--- config.mk ---
export PLATFORM = ihp-sg13g2
export DESIGN_NAME = simon_key_schedule
export DESIGN_NICKNAME = d
export VERILOG_FILES = /design/src/rtl/simon_key_schedule.sv
export SDC_FILE = /design/constraint.sdc
export NUM_CORES = 1
export LEC_CHECK = 0
export ABC_AREA = 1
export BUFFER_PORTS_ARGS = -buffer_cell sg13g2_buf_2
export CAP_MARGIN = 20
export CORE_ASPECT_RATIO = 1.1
export CORE_UTILIZATION = 59
export DETAILED_ROUTE_END_ITERATION = 12
export PLACE_DENSITY = 0.8
export SLEW_MARGIN = 15
export SYNTH_ARGS = -nofsm -noshare
export SYNTH_HDL_FRONTEND = slang
export SYNTH_SLANG_ARGS = --single-unit
export TNS_END_PERCENT = 5
--- constraint.sdc ---
create_clock -name ck -period 2.3 [get_ports ck]
set_clock_uncertainty 0.2 [all_clocks]
set_input_delay 0.115 -clock ck [delete_from_list [all_inputs] [get_ports ck]]
set_output_delay 0.115 -clock ck [all_outputs]
set_load 0.01 [all_outputs]
--- src/rtl/simon_key_schedule.sv ---
// SIMON 64/128 and 128/128 round-key generator; streams keys to simon_round over a valid/ready handshake.
// Optional: define SIMON_KS_DECRYPT_EN to add the key buffer that serves keys in reverse (decrypt) order.
`ifndef SIMON_MODE_64_128
`define SIMON_MODE_64_128 1'b0
`endif
`ifndef SIMON_MODE_128_128
`define SIMON_MODE_128_128 1'b1
`endif

module simon_key_schedule #(
  parameter int SIMON_MAX_WORD_WIDTH = 64
) (
  input  logic                            ck,
  input  logic                            nrst,
  input  logic                            start,
  input  logic                            mode,
  input  logic                            enc_dec,
  input  logic [127:0]                    key_in,
  output logic [SIMON_MAX_WORD_WIDTH-1:0] key_out,
  output logic                            key_valid,
  input  logic                            key_ready,
  output logic                            busy,
  output logic                            done,
  output logic                            error
);

  localparam int W     = SIMON_MAX_WORD_WIDTH;
  localparam int T_MAX = 68;

  localparam logic [6:0] LAST_64  = 7'd43;
  localparam logic [6:0] LAST_128 = 7'd67;

  // Bit 61 holds z[0] (leftmost character of the published sequence).
  localparam logic [61:0] Z2 = 62'b10101111011100000011010010011000101000010001111110010110110011;
  localparam logic [61:0] Z3 = 62'b11011011101011000110010111100000010010001010011100110100001111;

`ifdef SIMON_KS_DECRYPT_EN
  localparam bit DECRYPT_EN = 1'b1;
`else
  localparam bit DECRYPT_EN = 1'b0;
`endif

  typedef enum logic [1:0] {IDLE, EXPAND, STREAM} state_t;
  typedef logic [W-1:0] word_t;

  localparam word_t ROUND_C3 = W'(3);

  state_t     state;
  logic       is128;
  logic       enc;
  logic [6:0] cnt;
  word_t      win [4];

  word_t      load_win  [4];
  word_t      shift_win [4];
  word_t      tmp;
  word_t      new_word;
  word_t      word_mask;
  logic [6:0] last_idx;
  logic [5:0] z_idx;
  logic       z_bit;
  logic       load_128;
  logic       last_key;

  // Rotate right within the active word size; the 32-bit result is zero-extended.
  function automatic word_t rotr(input word_t x, input int unsigned r, input logic wide);
    logic [31:0] lo;
    lo = x[31:0];
    if (wide) return (x >> r) | (x << (W - r));
    return word_t'((lo >> r) | (lo << (32 - r)));
  endfunction

  // Master-key split into the initial sliding window k[0..m-1].
  always_comb begin
    // NOTE: every combinational output gets a default before any branch, so no latch can be inferred.
    load_128 = (mode == `SIMON_MODE_128_128);
    for (int j = 0; j < 4; j++) load_win[j] = word_t'(key_in[32*j +: 32]);
    if (load_128) begin
      load_win[0] = word_t'(key_in[63:0]);
      load_win[1] = word_t'(key_in[127:64]);
      load_win[2] = '0;
      load_win[3] = '0;
    end
  end

  // Next key k[cnt+m] from the window whose head is k[cnt].
  always_comb begin
    last_idx  = is128 ? LAST_128 : LAST_64;
    word_mask = is128 ? '1 : word_t'(32'hffff_ffff);
    z_idx     = (cnt >= 7'd62) ? 6'(cnt - 7'd62) : cnt[5:0];
    z_bit     = is128 ? Z2[6'd61 - z_idx] : Z3[6'd61 - z_idx];
    tmp       = is128 ? rotr(win[1], 3, 1'b1) : (rotr(win[3], 3, 1'b0) ^ win[1]);
    new_word  = (~win[0] ^ tmp ^ rotr(tmp, 1, is128) ^ ROUND_C3 ^ word_t'(z_bit)) & word_mask;

    shift_win[0] = win[1];
    shift_win[1] = is128 ? new_word : win[2];
    shift_win[2] = win[3];
    shift_win[3] = new_word;

    last_key = enc ? (cnt == last_idx) : (cnt == 7'd0);
  end

`ifdef SIMON_KS_DECRYPT_EN
  word_t key_buf [T_MAX];

  // NOTE: the key buffer has no reset; every entry is written during EXPAND before STREAM reads it.
  always_ff @(posedge ck) begin
    if (state == EXPAND) key_buf[cnt] <= win[0];
  end
`endif

  always_ff @(posedge ck) begin
    // NOTE: all state here uses non-blocking assignment so every register samples pre-edge values.
    if (!nrst) begin
      state     <= IDLE;
      is128     <= 1'b0;
      enc       <= 1'b1;
      cnt       <= '0;
      for (int j = 0; j < 4; j++) win[j] <= '0;
      key_out   <= '0;
      key_valid <= 1'b0;
      busy      <= 1'b0;
      done      <= 1'b0;
      error     <= 1'b0;
    end else begin
      done  <= 1'b0;
      error <= 1'b0;
      case (state)
        IDLE: begin
          if (start) begin
            if (enc_dec || DECRYPT_EN) begin
              is128 <= load_128;
              enc   <= enc_dec;
              cnt   <= '0;
              win   <= load_win;
              busy  <= 1'b1;
              if (enc_dec) begin
                state     <= STREAM;
                key_out   <= load_win[0];
                key_valid <= 1'b1;
              end else begin
                state <= EXPAND;
              end
            end else begin
              error <= 1'b1;
            end
          end
        end

        EXPAND: begin
`ifdef SIMON_KS_DECRYPT_EN
          win <= shift_win;
          if (cnt == last_idx) begin
            // k[T-1] is bypassed straight from the window while it is being stored.
            state     <= STREAM;
            key_out   <= win[0];
            key_valid <= 1'b1;
          end else begin
            cnt <= cnt + 7'd1;
          end
`else
          state <= IDLE;
          busy  <= 1'b0;
`endif
        end

        STREAM: begin
          if (key_ready) begin
            if (last_key) begin
              state     <= IDLE;
              key_valid <= 1'b0;
              busy      <= 1'b0;
              done      <= 1'b1;
            end else if (enc) begin
              cnt     <= cnt + 7'd1;
              win     <= shift_win;
              key_out <= win[1];
            end else begin
`ifdef SIMON_KS_DECRYPT_EN
              cnt     <= cnt - 7'd1;
              key_out <= key_buf[cnt - 7'd1];
`endif
            end
          end
        end

        default: begin
          state     <= IDLE;
          key_valid <= 1'b0;
          busy      <= 1'b0;
        end
      endcase
    end
  end

endmodule

* After elaboration in Yosys (flattened, before gate mapping)
Memories as Yosys holds them, arrays and structs flattened.
Cells that the tools add are included.
** Storage, ports and cells
- Bits in registers :: 334
- Latch bits :: 0
- Memory bits (writable) :: 0
- ROM bits :: 128
- Bits of input ports :: 134
- Output and inout bits :: 68
- Word-level logic and storage cells :: 87
- Memories kept :: 2
** Memories
- (name not given) :: depth 64, bits a word 1, read ports 1, clocked after memory_dff 0, write ports 0, line 91 : z_bit = is128 ? Z2[6'd61 - z_idx] : Z3[6'd61 - z_idx];
- (name not given) :: depth 64, bits a word 1, read ports 1, clocked after memory_dff 0, write ports 0, line 91
** Cells by class
- $add $sub $neg :: 3
- Multiply operators :: 0
- Div/mod/pow operators :: 0
- $lt $le $gt $ge :: 2
- Equal/unequal tests :: 8
- Shift-type cells :: 0
- Mux-type cells :: 40
- Bitwise operators :: 12
- Reduce and logical (&&, ||, !) cells :: 8
** Operator list (number)
- $mux 256 :: 5
- $mux 64 :: 9
- $pmux 256 s2 :: 1
- $pmux 64 s2 :: 1
- $xor 64x64->64 :: 2
- $and 64x64->64 :: 1
- $not 64->64 :: 1
- $or 61x64->64 :: 1
- $or 63x64->64 :: 1
- $xor 61x64->64 :: 1
- $xor 64x1->64 :: 1
- $or 31x63->63 :: 1
- $or 29x61->61 :: 1
- $mux 7 :: 5
- $pmux 7 s2 :: 1
- $mux 1 :: 10
- $ne 2x2->1 const B :: 5
- $reduce_and 5->1 :: 2
- $reduce_and 3->1 :: 3
- $mux 2 :: 4
- $add 7x1->7 const B :: 1
- $eq 7x7->1 :: 1
- $ge 7x6->1 const B :: 1
- $lt 6x7->1 const B :: 1
- 13 further kinds :: 13

* Depth between registers and ports, before layout
Gate-level depths: netlist of the first run.
- Depth after elaboration :: 14
- Gate-level depth with buffers :: 20
- Mapped depth without buffers :: 19

* Worst setup path after synthesis of the first run
Ideal clock, no wire load.
- Path kind :: register -> register
- Start point :: register cnt[1]
- End point :: register win (netlist bit shift_win[192])
- Setup time :: 122 ps
- Data arrival time :: 1327 ps
- Required time :: 1978 ps
- Slack :: 651 ps
- Cell stages (with the launch flop) :: 17
- Buffers on the path :: 3
- Period minus slack after synthesis :: 1649 ps
- Cell sequence :: dfrbpq_1 -> buf_8 -> nand2_2 -> nor2b_2 -> nand2_2 -> nand3_1 -> nand2_2 -> buf_8 -> nand3_1 -> xnor2_1 -> buf_4 -> nand3_1 -> nand2_2 -> nand3_1 -> nand3_1 -> nand3_1 -> a21oi_2
** Between the ends
- Word-level cells in the longest chain between the ends :: 12
- Elaborated cells on any way between the ends :: 18
- Classes of those cells :: 2 x add/sub; 1 x order compare; 2 x eq/ne; 8 x mux; 2 x bitwise; 1 x reduce/logical; 2 x memory
** Ends and longest elaborated chain
- start: declaration :: line 51 : logic [6:0] cnt;
- start signal: assignment :: line 175 : cnt <= cnt + 7'd1;
- $sub 6x6->6 or $ge 7x6->1 (tied branches) :: line 90 : z_idx = (cnt >= 7'd62) ? 6'(cnt - 7'd62) : cnt[5:0];
- $mux 6 :: line 90
- $sub 6x6->6 :: line 91
- $mem_v2 64x1
- $mux 1 (not written as such) :: line 91
- $mux 1 :: line 91
- $xor 64x1->64 :: line 93 : new_word = (~win[0] ^ tmp ^ rotr(tmp, 1, is128) ^ ROUND_C3 ^ word_t'(z_bit)) & word_mask;
- $and 64x64->64 :: line 93
- $mux 64 :: line 96 : shift_win[1] = is128 ? new_word : win[2];
- $mux 256 :: line 169 : if (last_key) begin
- $mux 256 :: line 168 : if (key_ready) begin
- $pmux 256 s2 :: line 128 : case (state)
- end signal: assignment :: line 135 : win <= load_win;
- end signal: assignment :: line 176 : win <= shift_win;
- end: declaration :: line 52 : word_t win [4];
Several ways; a longest one is shown, not always the timed one. The select of a mux whose other input is x is not followed.
A chain may end at the register's enable or synchronous reset.

* Worst setup path after layout of the first run
- Start point :: register cnt[3]
- End point :: register key_out[23]
** Between the ends
- Word-level cells in the longest chain between the ends :: 3
** Ends and longest elaborated chain
- $eq 7x7->1 :: line 100 : last_key = enc ? (cnt == last_idx) : (cnt == 7'd0);
- $ne 2x2->1 (no source line)
- $reduce_and 5->1 (no source line)
- end signal: assignment :: line 139 : key_out <= load_win[0];
- end signal: assignment :: line 177 : key_out <= win[1];
- end: declaration :: line 19 : output logic [SIMON_MAX_WORD_WIDTH-1:0] key_out,
No other way between the ends.

==> impl.org, run 1 <==
** Status
- Result of the run :: finished clean

** STA
- Number of endpoints failing setup at the final stage :: 0
- FMAX :: 0.4571 GHz
- RSZ-0062 raised after global routing :: no
- Worst-case headroom to the max-slew limit :: 0.8782
- For the final routed database, the setup TNS stands at 0 ps.
- For the finished layout, the period the worst path requires is 2188 ps.
- The number of failing hold endpoints at the final stage was 0.
- Max-fanout violation count :: 0
- Tightest hold margin :: 23.73 ps
- In the finished design, the share of the clock period the worst path needs comes to 0.9512.
- The number of pins with negative max-slew slack in the final report came to 0.
- Transition time at the pin with the least slew margin :: 305.3 ps

** GRT
- Largest net degree at the start of global routing :: 9
- Wire length of the first global-routing pass :: 114000 um
- Gr ovfl total :: 0
- Initial antenna violation count :: 0
- The number of global-route vias before repair is 15580.
- For this run, the total global-route usage over all layers was measured as 0.1519.

** Yosys
- Total of warnings raised by yosys :: 1
- Most frequent cell after synthesis :: nand2_1
- Dividing the synthesized area by the synthesized cell count gives 14.90 um^2.
- Cells after Synth :: 1903
- Sorting the synthesized cells by area gives the leading types as dfrbpq_1 (46%), nand2_1 (7.4%), a22oi_1 (7.3%).
- The share of synthesized area in the top cell type comes to 0.4615.
- Of the synthesized area, sequential elements account for 0.4615.
- Cell type contributing the most total cell area after synthesis :: dfrbpq_1
- Top flip-flop cell by instance count after synthesis :: dfrbpq_1
- Number of different library cells in the post-synthesis netlist :: 29
- Counting flops and latches in the post-synthesis netlist gives 267.
- By count the netlist is led by nand2_1 (288), dfrbpq_1 (267), a22oi_1 (192).
- The synthesized netlist occupies a cell area of 28350 um^2.

** Clock network
- Total clock sinks :: 267
- H-Tree Depth :: 3
- The cell sitting at the root of the clock tree is a buf_8.
- Clock tree from TritonCTS :: done
- In this run, post-CTS repair resized a total of 0 instances.
- No sink is reached through more buffers than the 3 on the longest clock path.
- For the worst-skew pair, the clock arrives at the later sink with an insertion delay of 310 ps.
- Clock-pin slew on the worst setup and hold paths :: 30 ps
- The number of clock buffers added by TritonCTS is 43.

** Worst setup path
- Data on the critical path arrives at its endpoint at 2160 ps.
- Crit path required time :: 2270 ps
- Endpoint of the worst register-to-register path :: key_out[23]
- Startpoint of the most critical register-to-register path :: cnt[3]
- Worst-path maximum fanout :: 8
- Type of the worst setup path :: flip-flop to flip-flop
- The setup check on the worst reg-to-reg path leaves a slack of 110 ps.
- Depth of the worst register-to-register path :: 13
- The critical path starts at cnt[3].
- STA classifies the critical path endpoint as a flip-flop.
- Startpoint Class :: flip-flop

** Floorplanning
- Number of well taps :: 0
- The core region is 47250 um^2.
- The die covers 64640 um^2.
- The initial utilization of the core area, before any placement, comes to 0.6000.
- The floorplan has 60 rows.
- In this run the vertical extent of the chip is 264.9 um.
- Pin placement for this block handled 202 I/O pins.
- The die is 244.0 um wide.

** Layout
- Of the cells placed in the final design, the portion with a size suffix greater than 1 is 0.1218.
- Relative to the synthesized area, the layout overhead comes to 27.40%.
- The repair_antennas step left the layout with diodes totalling 0.
- Once layout is complete, the cells apart from fillers number 2546.
- Summing all multi-input logic gate instances after layout gives 12790 um^2.
- Post-layout instance area :: 36120 um^2
- For this run, the post-layout net count is 2675.
- Summing all flip-flop and latch instances after layout gives 13080 um^2.
- After filler insertion, the fill cell instance count of the layout stands at 1969.

** Drt
- After detailed routing, the average wire length per cell comes to 29.81 um.
- Total iterations of the first detailed-routing run :: 7
- Metal3 WL :: 29930 um
- Detailed routing placed a total of 7130 um of wire on Metal4.
- Via density :: 6.313
- Metal2 routed wirelength after detailed routing :: 38800 um
- The detailed router finished its first iteration with 1454 violations.
- After detailed routing, the number of remaining DRC violations is 0.
- For this block, the routed nets add up to 75900 um of wire.
- Across all layers, the routed design uses 16070 vias.
- Remaining number of nets flagged by the antenna check after routing :: 0

** Power
- Maximum vdd ir drop :: 8.169 mV
- Cell leakage power :: 955.2 nW
- Final total power :: 12.89 mW
- For this design the ratio of total power to cell area is 356.9 nW/um^2.

** Worst hold path
- The min-delay analysis places its worst path in the category input pin to flip-flop.
- The worst hold path begins at key_in[44].
- Cell count of the worst hold path :: 4
- Hold-critical path endpoint :: shift_win[204]

** Placed design
- Post-placement cell area :: 31840 um^2
- Post-detailed-placement half-perimeter wirelength :: 57490 um
- Port Buffer Count :: 201
- Routability-driven placement finished with a final weighted congestion of 0.5499.
- Counting tap cells, the placed design contains a total of 2361 instances.

** Flow run
- The tool flagged a number of max-cap violations equal to 0.
-- worst max-delay path: stages (launching register included) --
cell,delay (ps)
dfrbpq_1,190
buf_1,180
nand2_2,90
o21ai_1,50
nand3b_1,170
nand2_1,60
inv_1,50
nor2_1,100
buf_2,150
buf_1,180
buf_1,190
buf_1,200
a22oi_1,120
a21oi_1,110
-- worst max path at each step --
stage	to	cells past startpoint
final	key_out[23]	13
after floorplan	shift_win[192]	16
after CTS	shift_win[249]	12
after detailed placement	key_out[22]	12
after global placement	shift_win[192]	17
after global routing	key_out[23]	12
-- layout make-up --
class / instances / share of cell area
inverter: 82 / 0.01281
multi-input combinational: 1317 / 0.3541
tie: 267 / 0.05365
sequential: 267 / 0.3621
timing repair buffer: 563 / 0.1599
clock buffer: 50 / 0.05737
-- cell usage in the layout, fill, tap and decap left out --
cell and count:
nand2_2 20, a21oi_1 182, inv_2 6, o21ai_1 68, tiehi 267, nand2b_1 95
dfrbpq_1 267, nand3b_1 1, buf_8 13, nor3_1 44, a21oi_2 2, and3_1 30
nor2b_1 59, buf_16 41, inv_1 75, nor2_1 94, a221oi_1 53, buf_1 206
buf_4 2, nor2b_2 1, a22oi_1 192, nor2_2 6, xnor2_1 41, xor2_1 91
nand4_1 1, dlygate4sd3_1 134, inv_4 1, buf_2 217, nand2b_2 1, nand2_1 288
nand3_1 48
-- routing by layer --
layer | up-vias | share of wire | GRT usage
Metal5 | - | 0.00053 | 0
Metal4 | 10 | 0.094 | 0.01760
Metal3 | 874 | 0.39 | 0.2111
Metal2 | 7535 | 0.51 | 0.3995
Metal1 | 7655 | - | -
-- metrics by stage --
step                setup WS, ps  utilization
finish                     112.1       0.7645
global route               2.776       0.7645
CTS                        167.1       0.7640
detailed placement         208.5       0.6738
global placement           294.6       0.6738
floorplan                  650.8            -
-- sequential cells by signal, summed over array words and instances (netlist names) --
| register | flops |
|---|---|
| done | 1 |
| shift_win | 128 |
| cnt | 7 |
| win | 64 |
| key_out | 64 |
| error | 1 |
| key_valid | 1 |
| is128 | 1 |
-- where the power goes --
group	total (mW)	switching, mW	internal [mW]
Clock	4.32	1.46	2.87
Sequential	6.84	0.193	6.65
Combinational	1.73	0.990	0.741
-- what timing repair did --
| action | 4_1_cts | 5_1_grt |
|---|---|---|
| endpoints found under the setup margin | 0 | 2 |
| hold buffers | 134 | 0 |
| endpoints found under the hold margin | 192 | 0 |
| setup buffers | 0 | 1 |
-- cells by family after synthesis --
logic type,Yosys count,synth area share
flops,267,0.4615
simple gates,688,0.2018
compound gates,497,0.1817
buf+inv,318,0.08719
other cells,1,0.0002561
xor+xnor,132,0.06760
Note: power is estimated with default switching activity, not from simulation.
==> run 2: changes to the inputs <==
--- a/config.mk
+++ b/config.mk
@@ -9,9 +9,9 @@
 export BUFFER_PORTS_ARGS = -buffer_cell sg13g2_buf_2
 export CAP_MARGIN = 20
 export CORE_ASPECT_RATIO = 1.1
-export CORE_UTILIZATION = 59
+export CORE_UTILIZATION = 45
 export DETAILED_ROUTE_END_ITERATION = 12
-export PLACE_DENSITY = 0.8
+export PLACE_DENSITY = 0.63
 export SLEW_MARGIN = 15
 export SYNTH_ARGS = -nofsm -noshare
 export SYNTH_HDL_FRONTEND = slang
==> run 2 against run 1 <==
Clock power is essentially flat. Combinational power is essentially flat. Via count shrank 5.2%.
==> impl.org, run 2 (synthesis gave the netlist of run 1 again) <==
** Status
- Result of the run :: finished clean

** GRT
- Via count of the first global-routing pass :: 15260 (-2.0%)
- All-layer global routing usage :: 0.1181 (-0.03389)
- Initial antenna violation count :: 0 (unchanged)
- Wire length of the first global-routing pass :: 112600 um (-1.2%)
- Largest net degree at the start of global routing :: 9 (unchanged)
- Gr ovfl total :: 0 (unchanged)

** Floorplanning
- The tapcell count is 0 (unchanged).
- Std-Cell Core Area :: 62350 um^2 (+32%)
- Die Area :: 81810 um^2 (+27%)
- The number of core rows is 69 (+15%).
- The die width came to 274.3 um (+12%).
- The initial cell density of the core is 0.4547 (-0.1453).
- Die Height :: 298.3 um (+13%)
- The number of top-level design ports came to 202 (unchanged).

** Drt
- Total iterations of the first detailed-routing run :: 5 (-2)
- Wire length on Metal4 :: 3954 um (-45%)
- Average wire per standard cell :: 29.59 um (-0.75%)
- Post-route DRC :: 0 (unchanged)
- Metal3 WL :: 31300 um (+4.6%)
- Metal2 routed wirelength after detailed routing :: 40220 um (+3.6%)
- Via density :: 5.971 (-5.4%)
- Remaining number of nets flagged by the antenna check after routing :: 0 (unchanged)
- First-iteration detailed-routing DRC count :: 1073 (-26%)
- Number of vias after detailed routing :: 15240 (-5.2%)
- The final routed wirelength across all metal layers was 75510 um (-0.52%).

** Layout
- Final core occ :: 0.5807 (-0.1838)
- The number of non-filler instances in the completed layout came to 2552 (+0.24%).
- The fraction of final layout cells sized beyond drive strength 1 is 0.1238 (+0.002065).
- The library cell used most frequently in the layout, excluding fill and tap cells, is nand2_1.
- The area growth from synthesis to layout is 27.70%.
- The post-route cell area was 36200 um^2 (+0.23%).
- Ant. Diodes :: 0 (unchanged)
- Combined area of the multi-input logic cells :: 12790 um^2 (unchanged)
- Fill cells :: 3394 (+72%)
- Sequential standard cell area :: 13080 um^2 (unchanged)
- Max reg flops :: 128 (unchanged)
- Highest-count cells in the layout ignoring fill and taps :: nand2_1 (288), dfrbpq_1 (267), tiehi (267)
- The final net count was 2681 (+0.22%).

** Worst setup path
- The arrival time of the worst setup path is 2120 ps (-40 ps).
- CP Capture Point :: shift_win[64]
- The endpoint identified for the worst register-to-register timing path is shift_win[64].
- The most critical setup path has its startpoint at cnt[2].
- The top fanout value on the critical path came to 7 (-1).
- Reg2Reg Setup Slack :: 150 ps (+40 ps)
- The data required time of the critical path was 2280 ps (about the same).
- The startpoint identified for the worst register-to-register timing path is cnt[2].
- The worst setup path is captured at a flip-flop.
- Type of the worst setup path :: flip-flop to flip-flop
- Startpoint Class :: flip-flop
- Depth of the worst register-to-register path :: 14 (+1)

** STA
- The number of pins with negative max-slew slack in the final report came to 0 (unchanged).
- The share of the clock period used by the worst path after layout came to 0.9326 (-0.01860).
- The pin slew with the least headroom to its limit came to 503.3 ps (+198.0 ps).
- Max-fanout violation count :: 0 (unchanged)
- Final hold violation count :: 0 (unchanged)
- The achievable frequency was 0.4662 GHz (+2.0%).
- The total setup violations reported at the end of the flow came to 0 (unchanged).
- RSZ-0062 raised after global routing :: no
- The accumulated negative setup slack was 0 ps (unchanged).
- The minimum clock period was 2145 ps (-42.77 ps).
- The relative max-transition margin is 0.7993 (-0.07898).

** Placed design
- The placed instance count came to 2367 (+0.25%).
- Post-placement cell area :: 31930 um^2 (+0.28%)
- Port Buffer Count :: 201 (unchanged)
- The post-DP HPWL came to 60240 um (+4.8%).
- Global placement routability congestion :: 0.5475 (-0.44%)

** Flow run
- Max cap viols :: 0 (unchanged)

** Power
- Cell leakage power :: 1842 nW (+93%)
- The peak ir drop on the vdd network was 18.20 mV (+120%).
- Power density over the cells :: 356.0 nW/um^2 (-0.26%)
- Final total power :: 12.89 mW (about the same)

** Clock network
- Number of CTS-inserted buffers :: 43 (unchanged)
- Total clock sinks :: 267 (unchanged)
- Cell chosen for the clock root :: buf_8
- Clock latency on the worst-skew pair :: 310 ps (about the same)
- The post-cts resize count came to 0 (unchanged).
- Clock-pin slew on the worst setup and hold paths :: 30 ps (about the same)
- Clock tree from TritonCTS :: done
- The number of levels in the clock H-tree was 3 (unchanged).
- The maximum number of buffers from clock root to sink is 3 (unchanged).

** Worst hold path
- Hold/Removal Path Class :: input pin to flip-flop
## run 2: how the worst min path moves through the flow
| stage | from | endpoint | slack, ps | cells past startpoint |
|---|---|---|---|---|
| finish | key_in[45] | key_out[45] | 40 | 4 |
| floorplan | enc_dec | error | -30 | 1 |
| CTS | key_in[45] | key_out[45] | 4 | 4 |
| global placement | enc_dec | error | 60 | 2 |
| detailed placement | enc_dec | error | 60 | 2 |
| global route | key_in[45] | shift_win[205] | 10 | 4 |
## run 2: final cells by class
cell class / instances / area share
Clock buffer: 50 / 0.05723
Inverter: 82 / 0.01278
Multi-Input combinational cell: 1317 / 0.3533
Sequential cell: 267 / 0.3613
Tie cell: 267 / 0.05353
Timing Repair Buffer: 569 / 0.1618
## run 2: report_power, final
group          switching [mW]  internal (mW)  total (mW)
clock                    1.47           2.87        4.34
combinational           0.968          0.750        1.72
sequential              0.190           6.65        6.84
## run 2: worst max-delay path: stages, from the launching register on
cell	delay, ps
dfrbpq_1	270
nand2_2	90
nor2b_2	90
nand2_2	70
nand2_2	60
nand3_1	130
nand2_2	60
nand2_2	70
xnor2_1	330
nand3_1	180
nand2_2	60
nand3_1	110
nand3_1	90
nand3_1	110
a21oi_1	90
## run 2: stage by stage
stage                     hold slack (ps)  worst slack [ps]
after global placement              55.81             237.8
after floorplan                    -29.15             650.8
after global routing                12.90             27.11
after detailed placement            59.25             239.9
final                               41.38             154.9
after CTS                           4.432             196.4
## run 2: what timing repair did
item,in CTS,in global routing
endpoints found under the hold margin,184,0
setup buffers,0,0
hold buffers,135,0
## run 2: routing by layer
| layer | vias to the layer above | part of all wire | track usage |
|---|---|---|---|
| Metal1 | 7674 | - | - |
| Metal2 | 7081 | 0.53 | 0.3065 |
| Metal3 | 478 | 0.41 | 0.1739 |
| Metal4 | 6 | 0.052 | 0.006721 |
| Metal5 | - | 0.00054 | 0 |
==> run 3: changes to the inputs <==
--- a/config.mk
+++ b/config.mk
@@ -9,9 +9,10 @@
 export BUFFER_PORTS_ARGS = -buffer_cell sg13g2_buf_2
 export CAP_MARGIN = 20
 export CORE_ASPECT_RATIO = 1.1
-export CORE_UTILIZATION = 45
+export CORE_UTILIZATION = 30
 export DETAILED_ROUTE_END_ITERATION = 12
-export PLACE_DENSITY = 0.63
+export MAX_ROUTING_LAYER = Metal4
+export PLACE_DENSITY = 0.45
 export SLEW_MARGIN = 15
 export SYNTH_ARGS = -nofsm -noshare
 export SYNTH_HDL_FRONTEND = slang
==> run 3 against run 2 <==
Worst setup slack improved by 32 ps. Total power rose by 3.4%. Worst hold slack got worse by 11 ps. Combinational power grew 2%. Count of clock-buffer cells in the layout unchanged. Sequential share of layout area decreased by 0.22 points. Sequential power is essentially flat. Non-clock buffer count rose by 1. Core utilization decreased by 19 points. Global-route usage grew 0.86 points. Flip-flop and latch count unchanged. Fmax rose by 1.5%. Critical path type unchanged.
==> impl.org, run 3 (synthesis gave the netlist of run 1 again) <==
** Flow run
- Max cap viols :: 0 (unchanged)

** Worst setup path
- The critical path in this run is classified as flip-flop to flip-flop.
- Broken down by cell family, the worst path's largest delay share belongs to buffers and inverters.
- The data required time of the critical path was 2220 ps (-60 ps).
- Largest incremental delay on the critical path :: 250 ps (-80 ps)
- Kind of capture point of the worst setup path :: flip-flop
- Crit path buffers/inverters :: 5 (+5)
- The top fanout value on the critical path came to 8 (+1).
- Critical path, cell by cell :: nand2_1 -> nor3_1 -> nand3b_1 -> nand2_1 -> inv_1 -> nor2_1 -> buf_8 -> buf_2 -> buf_1 -> buf_1 -> nor2b_1 -> a221oi_1
- STA classifies the critical path startpoint as a flip-flop.
- The slowest stage of the critical path belongs to the cell dfrbpq_1.
- The arrival time of the worst setup path came to 2030 ps (-90 ps).

** Placed design
- Setup slack after placement :: 192.8 ps (-47.10 ps)
- Global placement routability congestion :: 0.6691 (+22%)
- The total of buffers placed on input and output ports came to 201 (unchanged).
- Post-detailed-placement half-perimeter wirelength :: 67240 um (+12%)

** GRT
- The total global-route track usage was 0.1267 (+0.008615).
- The number of global-route vias before repair was 15710 (+3.0%).
- Largest net degree at the start of global routing :: 9 (unchanged)
- Initial antenna violation count :: 0 (unchanged)
- Wire length of the first global-routing pass :: 122200 um (+8.5%)
- The total overflow reported by the global router is 0 (unchanged).

** Layout
- Max reg flops :: 128 (unchanged)
- Ant. Diodes :: 0 (unchanged)
- Compared with the post-synthesis result, the final layout area differs by 28.47%.
- Highest-count cells in the layout ignoring fill and taps :: nand2_1 (288), dfrbpq_1 (267), tiehi (267)
- Final nets :: 2682 (+0.037%)
- The fraction of final layout cells sized beyond drive strength 1 came to 0.1265 (+0.002693).
- Leading cell type in the layout, fill and taps excluded :: nand2_1

** STA
- The achievable frequency is 0.4731 GHz (+1.5%).
- Number of endpoints failing setup at the final stage :: 0 (unchanged)
- The pin slew with the least headroom to its limit was 432.6 ps (-70.69 ps).
- The accumulated negative setup slack is 0 ps (unchanged).
- Worst-case headroom to the max-slew limit :: 0.8275 (+0.02819)
- Max-fanout violation count :: 0 (unchanged)
- The minimum clock period was 2114 ps (-31.56 ps).
- Setup repair after global routing left no endpoint under its margin.
- The number of pins with negative max-slew slack in the final report came to 0 (unchanged).
- Share of the clock period used by the worst path after layout :: 0.9189 (-0.01372)
- Tightest hold margin :: 30.09 ps (-11.28 ps)
- The number of failing hold endpoints at the final stage is 0 (unchanged).
- Setup slack after layout :: 186.5 ps (+31.56 ps)

** Power
- Part of the total power dissipated in the clock network :: 0.355 (+0.019)
- Power density over the cells :: 365.8 nW/um^2 (+2.8%)
- Reg power frac :: 0.513 (-0.017)
- Maximum vdd ir drop :: 5.926 mV (-67%)
- The power dissipated by switching net loads is 2.760 mW (+5.1%).
- Cell Int Power :: 10.56 mW (+2.9%)
- The share of total power consumed by net switching was 0.2071 (+0.003449).
- The portion of total power attributed to combinational logic is 0.132 (about the same).
- The leakage power came to 3715 nW (+100%).

** Drt
- The routed wirelength normalized by instance count came to 32.62 um (+10%).
- Via density :: 5.864 (-1.8%)
- First-iteration detailed-routing DRC count :: 779 (-27%)
- The final routed wirelength across all metal layers was 83290 um (+10%).
- The total iterations of the first detailed-routing run was 4 (-1).
- Number of vias after detailed routing :: 14970 (-1.8%)
- The Metal3 wire length was 38390 um (+23%).
- Remaining number of nets flagged by the antenna check after routing :: 0 (unchanged)
- The number of remaining DRC errors was 0 (unchanged).
- The wire length on Metal2 was 42960 um (+6.8%).
- The total length of routed Metal4 wires was 1938 um (-51%).

** Floorplanning
- Number of primary I/O pins :: 202 (unchanged)
- The total core area is 92970 um^2 (+49%).
- Die Height :: 357.4 um (+20%)
- Die Area :: 117300 um^2 (+43%)
- Num rows :: 84 (+22%)
- The die width was 328.1 um (+20%).
- Number of well taps :: 0 (unchanged)
- The initial cell density of the core came to 0.3049 (-0.1498).

** Clock network
- The maximum number of buffers from clock root to sink is 3 (unchanged).
- The number of levels in the clock H-tree is 3 (unchanged).
- Clock tree from TritonCTS :: done
- The setup fix buffers added after clock tree synthesis came to 0 (unchanged).
- In this run the clock root is driven by a buf_16.
- The total CTS buffers came to 43 (unchanged).
- Total clock sinks :: 267 (unchanged)
- The register clock-pin slew on the reported worst setup and hold paths is 30 ps (about the same).
- Clock latency on the worst-skew pair :: 280 ps (-30 ps)

** Worst hold path
- The min-delay analysis places its worst path in the category input pin to flip-flop.

** Status
- Result of the run :: finished clean
-- run 3: timing repair --
item	4_1_cts	5_1_grt
endpoints found under the hold margin	174	0
gates resized for setup	0	0
hold buffers	132	0
-- run 3: worst paths after layout --
kind | startpoint | to | slack (ps) | cells past startpoint
worst max-delay path | cnt[1] | shift_win[225] | 190 | 12
worst min-delay path | key_in[52] | key_out[52] | 30 | 4
worst max register to register | cnt[1] | shift_win[225] | 190 | 12
worst min register to register | win[74] | win[74] | 100 | 2
-- run 3: layout make-up --
cell class,instances,area (um^2)
tie cells,267,1938
repair buffers,570,5882
fillers,5935,56550
clock buffers,50,2268
multi-input cells,1317,12790
inverters,82,462.7
flip-flops and latches,267,13080
-- run 3: power by group through the flow --
stage / combinational, mW / clock [mW] / sequential [mW]
2_1_floorplan: 1.10 / 0 / 6.78
3_3_place_gp: 1.60 / 0 / 6.89
3_5_place_dp: 1.61 / 0 / 6.89
4_1_cts: 1.76 / 4.77 / 6.84
5_1_grt: 1.95 / 4.95 / 6.86
6_report: 1.76 / 4.73 / 6.84
-- run 3: layer usage --
| layer | track usage | vias to the layer above | share of wire |
|---|---|---|---|
| Metal1 | - | 7688 | - |
| Metal2 | 0.2212 | 7000 | 0.52 |
| Metal3 | 0.1513 | 284 | 0.46 |
| Metal4 | 0.001336 | 0 | 0.023 |
| Metal5 | - | - | 0 |
-- run 3: metrics by stage --
| stage | area (um^2) | instances | total power, mW | utilization |
|---|---|---|---|---|
| 3_3_place_gp | 32000 | 2371 | 8.493 | 0.3442 |
| 5_1_grt | 36420 | 2553 | 13.77 | 0.3918 |
| 6_report | 36420 | 2553 | 13.32 | 0.3918 |
| 4_1_cts | 36420 | 2553 | 13.37 | 0.3918 |
| 3_5_place_dp | 32000 | 2371 | 8.498 | 0.3442 |
| 2_1_floorplan | 30280 | 2169 | 7.883 | - |
-- run 3: worst min-delay path, delay by kind of cell --
kind / cells / cell delay (ps)
AND/OR/NAND/NOR: 1 / 90
AO/OA/AOI/OAI: 2 / 140
buffers and inverters: 1 / 100
